--- src/rtl/redux_ctrl.sv ---
// 2x2 image reduction sequencer: reads four source pixels per block from a
// synchronous RAM, averages them (truncating) and writes one destination pixel.
module redux_ctrl #(
  parameter int IMG_W = 8,
  parameter int IMG_H = 8,
  parameter int RD_AW = 6,
  parameter int WR_AW = 4
) (
  input  logic             clk,
  input  logic             rst_n,
  input  logic             start_i,
  output logic             busy_o,
  output logic             done_o,
  output logic             rd_en_o,
  output logic [RD_AW-1:0] rd_addr_o,
  input  logic [7:0]       rd_data_i,
  output logic             wr_en_o,
  output logic [WR_AW-1:0] wr_addr_o,
  output logic [7:0]       wr_data_o,
  input  logic             wr_ready_i
);
  localparam int BW = (IMG_W/2 > 1) ? $clog2(IMG_W/2) : 1;
  localparam int BH = (IMG_H/2 > 1) ? $clog2(IMG_H/2) : 1;

  typedef enum logic [2:0] {S_IDLE, S_FETCH, S_LAST, S_WRITE, S_DONE} state_t;

  state_t          state_q;
  logic [1:0]      k_q;
  logic [BW-1:0]   bcol_q;
  logic [BH-1:0]   brow_q;
  logic [9:0]      sum_q;
  logic            busy_q, done_q, rd_en_q, wr_en_q;
  logic [RD_AW-1:0] rd_addr_q;
  logic [WR_AW-1:0] wr_addr_q;
  logic [7:0]      wr_data_q;

  logic            bcol_wrap, last_blk;
  logic [BW-1:0]   bcol_d;
  logic [BH-1:0]   brow_d;
  logic [9:0]      sum_d;

  // k[1] selects the lower row of the block, k[0] the right column.
  function automatic logic [RD_AW-1:0] src_addr(input logic [BH-1:0] br,
                                                input logic [BW-1:0] bc,
                                                input logic [1:0]    k);
    return RD_AW'(32'({br, k[1]}) * 32'(IMG_W) + 32'({bc, k[0]}));
  endfunction

  always_comb begin
    bcol_wrap = (bcol_q == BW'(IMG_W/2 - 1));
    last_blk  = bcol_wrap && (brow_q == BH'(IMG_H/2 - 1));
    bcol_d    = bcol_wrap ? '0 : bcol_q + 1'b1;
    brow_d    = bcol_wrap ? brow_q + 1'b1 : brow_q;
    sum_d     = sum_q + 10'(rd_data_i);
  end

  always_ff @(posedge clk or negedge rst_n) begin
    if (!rst_n) begin
      state_q   <= S_IDLE;
      k_q       <= '0;
      bcol_q    <= '0;
      brow_q    <= '0;
      sum_q     <= '0;
      busy_q    <= 1'b0;
      done_q    <= 1'b0;
      rd_en_q   <= 1'b0;
      wr_en_q   <= 1'b0;
      rd_addr_q <= '0;
      wr_addr_q <= '0;
      wr_data_q <= '0;
    end else begin
      case (state_q)
        S_IDLE: begin
          if (start_i) begin
            bcol_q    <= '0;
            brow_q    <= '0;
            sum_q     <= '0;
            k_q       <= '0;
            busy_q    <= 1'b1;
            rd_en_q   <= 1'b1;
            rd_addr_q <= src_addr('0, '0, 2'd0);
            state_q   <= S_FETCH;
          end
        end
        S_FETCH: begin
          // rd_data_i carries the read issued in the previous cycle
          if (k_q != 2'd0) sum_q <= sum_d;
          if (k_q == 2'd3) begin
            rd_en_q <= 1'b0;
            k_q     <= '0;
            state_q <= S_LAST;
          end else begin
            k_q       <= k_q + 1'b1;
            rd_addr_q <= src_addr(brow_q, bcol_q, k_q + 1'b1);
          end
        end
        S_LAST: begin
          wr_data_q <= sum_d[9:2];
          wr_addr_q <= WR_AW'(32'(brow_q) * 32'(IMG_W/2) + 32'(bcol_q));
          sum_q     <= '0;
          wr_en_q   <= 1'b1;
          state_q   <= S_WRITE;
        end
        S_WRITE: begin
          if (wr_ready_i) begin
            wr_en_q <= 1'b0;
            bcol_q  <= bcol_d;
            brow_q  <= brow_d;
            if (last_blk) begin
              done_q  <= 1'b1;
              busy_q  <= 1'b0;
              state_q <= S_DONE;
            end else begin
              rd_en_q   <= 1'b1;
              rd_addr_q <= src_addr(brow_d, bcol_d, 2'd0);
              k_q       <= '0;
              state_q   <= S_FETCH;
            end
          end
        end
        S_DONE: begin
          done_q  <= 1'b0;
          state_q <= S_IDLE;
        end
        default: state_q <= S_IDLE;
      endcase
    end
  end

  assign busy_o    = busy_q;
  assign done_o    = done_q;
  assign rd_en_o   = rd_en_q;
  assign rd_addr_o = rd_addr_q;
  assign wr_en_o   = wr_en_q;
  assign wr_addr_o = wr_addr_q;
  assign wr_data_o = wr_data_q;
endmodule
--- config.mk ---
export PLATFORM = ihp-sg13g2
export DESIGN_NAME = redux_ctrl
export DESIGN_NICKNAME = d
export VERILOG_FILES = /design/src/rtl/redux_ctrl.sv
export SDC_FILE = /design/constraint.sdc
export NUM_CORES = 1
export LEC_CHECK = 0
export ABC_CLOCK_PERIOD_IN_PS = 1500
export BUFFER_PORTS_ARGS = -buffer_cell sg13g2_buf_4
export CAP_MARGIN = 20
export CORE_AREA = 20 20 110 113
export DETAILED_ROUTE_END_ITERATION = 10
export DIE_AREA = 0 0 130 133
export PLACE_DENSITY = 0.81
export SLEW_MARGIN = 20
export SYNTH_ARGS = -nofsm -noshare
export SYNTH_HDL_FRONTEND = slang
export SYNTH_SLANG_ARGS = --single-unit
--- constraint.sdc ---
create_clock -name clk -period 1.5 [get_ports clk]
set_clock_uncertainty 0.1 [all_clocks]
set_input_delay 0.075 -clock clk [delete_from_list [all_inputs] [get_ports clk]]
set_output_delay 0.075 -clock clk [all_outputs]
set_load 0.03 [all_outputs]
### Word-level counts from Yosys, hierarchy flattened

Cells that the tools add are included.

| word-level totals | value |
|---|---|
| bits in registers | 41 |
| word-level logic and storage cells | 87 |

| operators by class | value |
|---|---|
| add/sub/neg operators | 7 |
| eq/ne operators | 14 |
| multiplexer cells | 37 |
| reductions and logical operators | 17 |

Operators by type and width:

| cell | count |
|---|---|
| 10-bit case mux with 3 select lines | 1 |
| 6-bit two-way mux | 4 |
| 10-bit two-way mux | 2 |
| 6-bit case mux with 3 select lines | 1 |
| 2-bit two-way mux | 8 |
| 2-bit inequality test, second input constant | 7 |
| 6-bit by 3-bit adder with 6-bit output | 2 |
| 3-bit two-way mux | 4 |
| 3-bit case mux with 4 select lines | 1 |
| 3-bit AND reduction | 4 |
| 10-bit by 8-bit adder with 10-bit output | 1 |
| 5-bit AND reduction | 2 |
| 1-bit two-way mux | 9 |
| 2-bit case mux with 2 select lines | 2 |
| 4-bit AND reduction | 2 |
| 2-bit nonzero test | 4 |
| 2-bit by 1-bit adder with 2-bit output, second input constant | 3 |
| 2-bit == test, second input constant | 3 |
| 3-bit by 2-bit == test with 1-bit output, second input constant | 2 |
| 1-bit case mux with 2 select lines | 3 |
| 2-bit case mux with 3 select lines | 1 |
| 3-bit nonzero test | 2 |
| 4-bit by 2-bit adder with 4-bit output | 1 |
| 3-bit by 1-bit == test with 1-bit output, second input constant | 1 |
| other kinds (5) | 5 |

### Logic depth before layout (Yosys ltp)

| logic depth | value |
|---|---|
| word-level depth | 6 |
| mapped depth | 8 |
| gate-level depth less buffers | 6 |

### Worst setup path after synthesis

Ideal clock, no wire load.

| timing | value |
|---|---|
| path kind | flip-flop to flip-flop |
| start point | register sum_q[1] |
| end point | register wr_data_q[6], in the netlist wr_data_o[6] |
| setup time | 0.124 ns |
| arrival time | 1.112 ns |
| required time | 1.276 ns |
| setup slack | 0.164 ns |
| stages on the path, launching flop included | 7 |
| buffers on the path | 0 |
| period minus slack after synthesis | 1.336 ns |
| cell sequence | dfrbpq_1 -> a22oi_1 -> or4_1 -> a21o_1 -> a221oi_1 -> nor4_1 -> or4_1 |

| on the way | value |
|---|---|
| longest elaborated chain between the ends | 1 |

RTL lines:

| item | RTL line | RTL |
|---|---|---|
| start: declaration | 31 | `logic [9:0] sum_q;` |
| start signal: assignment | 87 | `if (k_q != 2'd0) sum_q <= sum_d;` |
| 10-bit by 8-bit adder with 10-bit output | 54 | `sum_d = sum_q + 10'(rd_data_i);` |
| end signal: assignment | 98 | `wr_data_q <= sum_d[9:2];` |
| end: declaration | 35 | `logic [7:0] wr_data_q;` |

No other way between the ends.
A chain may end at the register's enable or synchronous reset.

### Worst setup path in the final report

| timing | value |
|---|---|
| start point | input port rd_data_i[5] |
| end point | register wr_data_q[6], in the netlist wr_data_o[6] |

| on the way | value |
|---|---|
| longest elaborated chain between the ends | 1 |

RTL lines:

| item | RTL line | RTL |
|---|---|---|
| start: declaration | 16 | `input logic [7:0] rd_data_i,` |
| 10-bit by 8-bit adder with 10-bit output | 54 |  |

No other way between the ends.

==> flow_summary_export.csv <==
group,metric,value,unit
sta,finalCriticalPeriod,1.45,ns
synthesis,synth_seq_area_share,43.1,%
cells_and_area,num-fill-cells,383,
synthesis,ys_types,30,
worst_setup_path,path_class,"in -> reg",
floorplanning,design.core.area,7800,sq um
clock_tree,h-tree-depth,3,
cells_and_area,design.final.nets,395,
worst_setup_path,r2r_cells,6,
drt,first_iter_violations,172,
synthesis,synth-warning-count,1,
synthesis,synth.cell_area,4660,sq um
sta,final.setup.worst_slack,0.0524,ns
cells_and_area,mostFrequentLayoutCell,"buf_4",
placed_design,io_buffers,33,
placed_design,place.gp.congestion,0.495,
pwr,fin_total_pwr,4.80,mW
floorplanning,die_y,133,um
sta,max_slew.worst_pin.slew,0.265,ns
worst_setup_path,critPathLaunch,"rd_data_i[5]",
pwr,power-per-cell-area,870,nW/um^2
sta,max_clock_freq,691,MHz
sta,rsz0062_at_grt,"true",
pwr,power_leakage,174,nW
drt,detail_route.drc_violations,0,
cells_and_area,layout_common_cells,"buf_4 (43), buf_1 (38), nand2_1 (37), dfrbpq_1 (37), o21ai_1 (34)",
worst_setup_path,timing.reg2reg.setup_slack,0.07,ns
worst_setup_path,worstReg2RegStart,"sum_q[1]",
sta,slew-limit-headroom,89.4,%
cells_and_area,antenna-diode-count,0,
clock_tree,root_driver,"buf_4",
placed_design,placement.setup.worst_slack,0.0622,ns
drt,routed_via_density,6.34,
grt,grt.total_usage,7.36,%
worst_setup_path,reg2reg_to,"wr_data_o[6]",
worst_setup_path,cp-start-kind,"input pin",
worst_setup_path,required,1.52,ns
min_path,min_path_cells,4,
placed_design,dp_hpwl,6940,um
synthesis,syn_nets,326,
sta,setup-violations-final,0,
clock_tree,cts_tree,"built",
worst_setup_path,worst-path-max-fanout,7,
cells_and_area,flow.area_growth_from_synthesis,18.3,%
floorplanning,pin_count,34,
cells_and_area,layout-drive-gt1-share,13.7,%
flow_run,max-cap-violations,0,
drt,vias,2460,
worst_setup_path,critPathArrivalTime,1.47,ns
clock_tree,clock_sink_count,41,
drt,routed_wire_length_per_instance,23.2,um
worst_setup_path,cp_cell_sequence,"dlygate4sd3_1 -> buf_4 -> xor2_1 -> nand3_1 -> a21o_1 -> a221oi_1 -> nor4_1 -> or4_1",
drt,drt_wl_total,8990,um
min_path,holdCritPathClass,"in -> reg",
grt,grt_pass1_wl,14600,um
synthesis,avgSynthCellArea,14.9,sq um
cells_and_area,finish.cell_count_without_fillers,388,
worst_setup_path,worst_path_slowest_cell,"dlygate4sd3_1",
floorplanning,die_x,130,um
floorplanning,die_area,17300,sq um
min_path,hold-path-endpoint,"wr_en_o",
sta,drv_fanout,0,
outcome,run_status,"completed",
grt,grt_start_max_net_pins,9,
grt,grt_pass1_vias,2482,
drt,antenna_violating_nets_post_route,0,
clock_tree,clock_path_buffers,2,
grt,antenna_violations_before_repair,0,
synthesis,yosys_register_bits,41,
synthesis,syn_inst,314,
sta,finalCritPeriodShare,96.5,%
clock_tree,insertion_delay,0.23,ns
clock_tree,cts_inserted_buffers,9,
sta,number_of_max_slew_violations_in_the_final_report,0,
grt,gr-total-overflow,0,
synthesis,synthFlopType,"dfrbpq_1",
worst_setup_path,critPathCaptureType,"flip-flop",
floorplanning,floorplan.initialDensity,59.8,%
clock_tree,clkTransAtPathRegs,0.05,ns
min_path,worstHoldStart,"wr_ready_i",
sta,hold_viol,0,
placed_design,dpl.cell_count,367,
floorplanning,tapcell.inserted,0,
drt,drt-pass1-iter-count,4,
pwr,peakVddDrop,5190,uV
floorplanning,fp-row-count,23,
worst_setup_path,timing.critical_path.slowest_cell_delay,0.35,ns
## routing by layer
layer / global-route usage (%) / wire (um)
Metal5: 0 / 0
Metal4: 0.138 / 302
Metal3: 11.8 / 3990
Metal2: 18.4 / 4690
## Yosys cell counts, drive strengths merged, types with 5 or more instances
cell type	n	share of area, %
o21ai	34	6.6
nand2	37	5.8
dfrbpq	41	43
a22oi	8	1.9
nor2	28	4.4
nand3b	5	1.4
xnor2	11	3.4
nand4	9	2.1
buf	18	3.5
nor3	16	3.1
a21o	14	3.8
nand2b	11	2.1
nand3	14	2.7
or3	6	1.7
xor2	5	1.6
mux2	7	2.7
a221oi	5	1.6
inv	12	1.4
a21oi	15	2.9
## flip-flops by register name (all words and copies together) (netlist names)
| name | cells |
|---|---|
| rd_en_o | 1 |
| brow_q | 2 |
| wr_addr_o | 4 |
| k_q | 2 |
| sum_q | 10 |
| wr_en_o | 1 |
| rd_addr_o | 6 |
| bcol_q | 2 |
| done_o | 1 |
| state_q | 3 |
| busy_o | 1 |
| wr_data_o | 8 |
## how the worst max path moves through the flow
stage / to / slack (ns) / depth (start not counted)
final: wr_data_o[6] / 0.05 / 8
after global routing: wr_data_o[5] / -0.004 / 9
after CTS: sum_q[7] / 0.04 / 7
after detailed placement: sum_q[7] / 0.06 / 7
after global placement: wr_data_o[6] / 0.09 / 6
after floorplan: wr_data_o[6] / 0.16 / 6
## cells by family (layout without fill, tap and decap cells)
family                 count (synthesis)  in the layout  synth area share (%)
AND/OR/NAND/NOR                      144            144                  27.6
AO/OA/AOI/OAI                         76             76                  16.8
flip-flops                            41             41                  43.1
buffers and inverters                 30            104                  4.90
XOR/XNOR                              16             16                  4.98
multiplexers                           7              7                  2.72
## report_power, final
part           internal, mW  switching (mW)  total (mW)
clock network         0.234           0.262       0.497
logic                 0.875            1.20        2.07
registers              2.03           0.205        2.23
total                  3.14            1.67        4.80
## critical path, delay by kind of cell
family                    cells  cell delay, ns
buffers and inverters         2            0.46
AOI/OAI and AO/OA             2            0.40
and+or+nand+nor               3            0.36
xor gates and xnor gates      1            0.15
## what timing repair did
action                                 CTS  global route
setup buffers                            0             2
resized for setup                        0             6
hold buffers                             3             0
setup endpoints to repair                0             8
endpoints found under the hold margin    6             0
## layout make-up
type	count	area [sq um]	area share, %
clock buffers	9	131	2.37
clock inverters	7	38.1	0.690
flip-flops and latches	41	2020	36.5
inverters	12	65.3	1.18
multi-input cells	243	2440	44.2
repair buffers	76	827	15.0
## metrics by stage
stage	cell area, sq um	hold slack, ns	TNS, ns	utilization (%)
2_1_floorplan	4660	0.0720	0	-
3_3_place_gp	5270	0.169	0	67.5
3_5_place_dp	5270	0.176	0	67.5
4_1_cts	5480	0.00732	0	70.3
5_1_grt	5520	0.0109	-0.00366	70.7
6_report	5520	0.0181	0	70.7
Note: power is estimated with default switching activity, not from simulation.
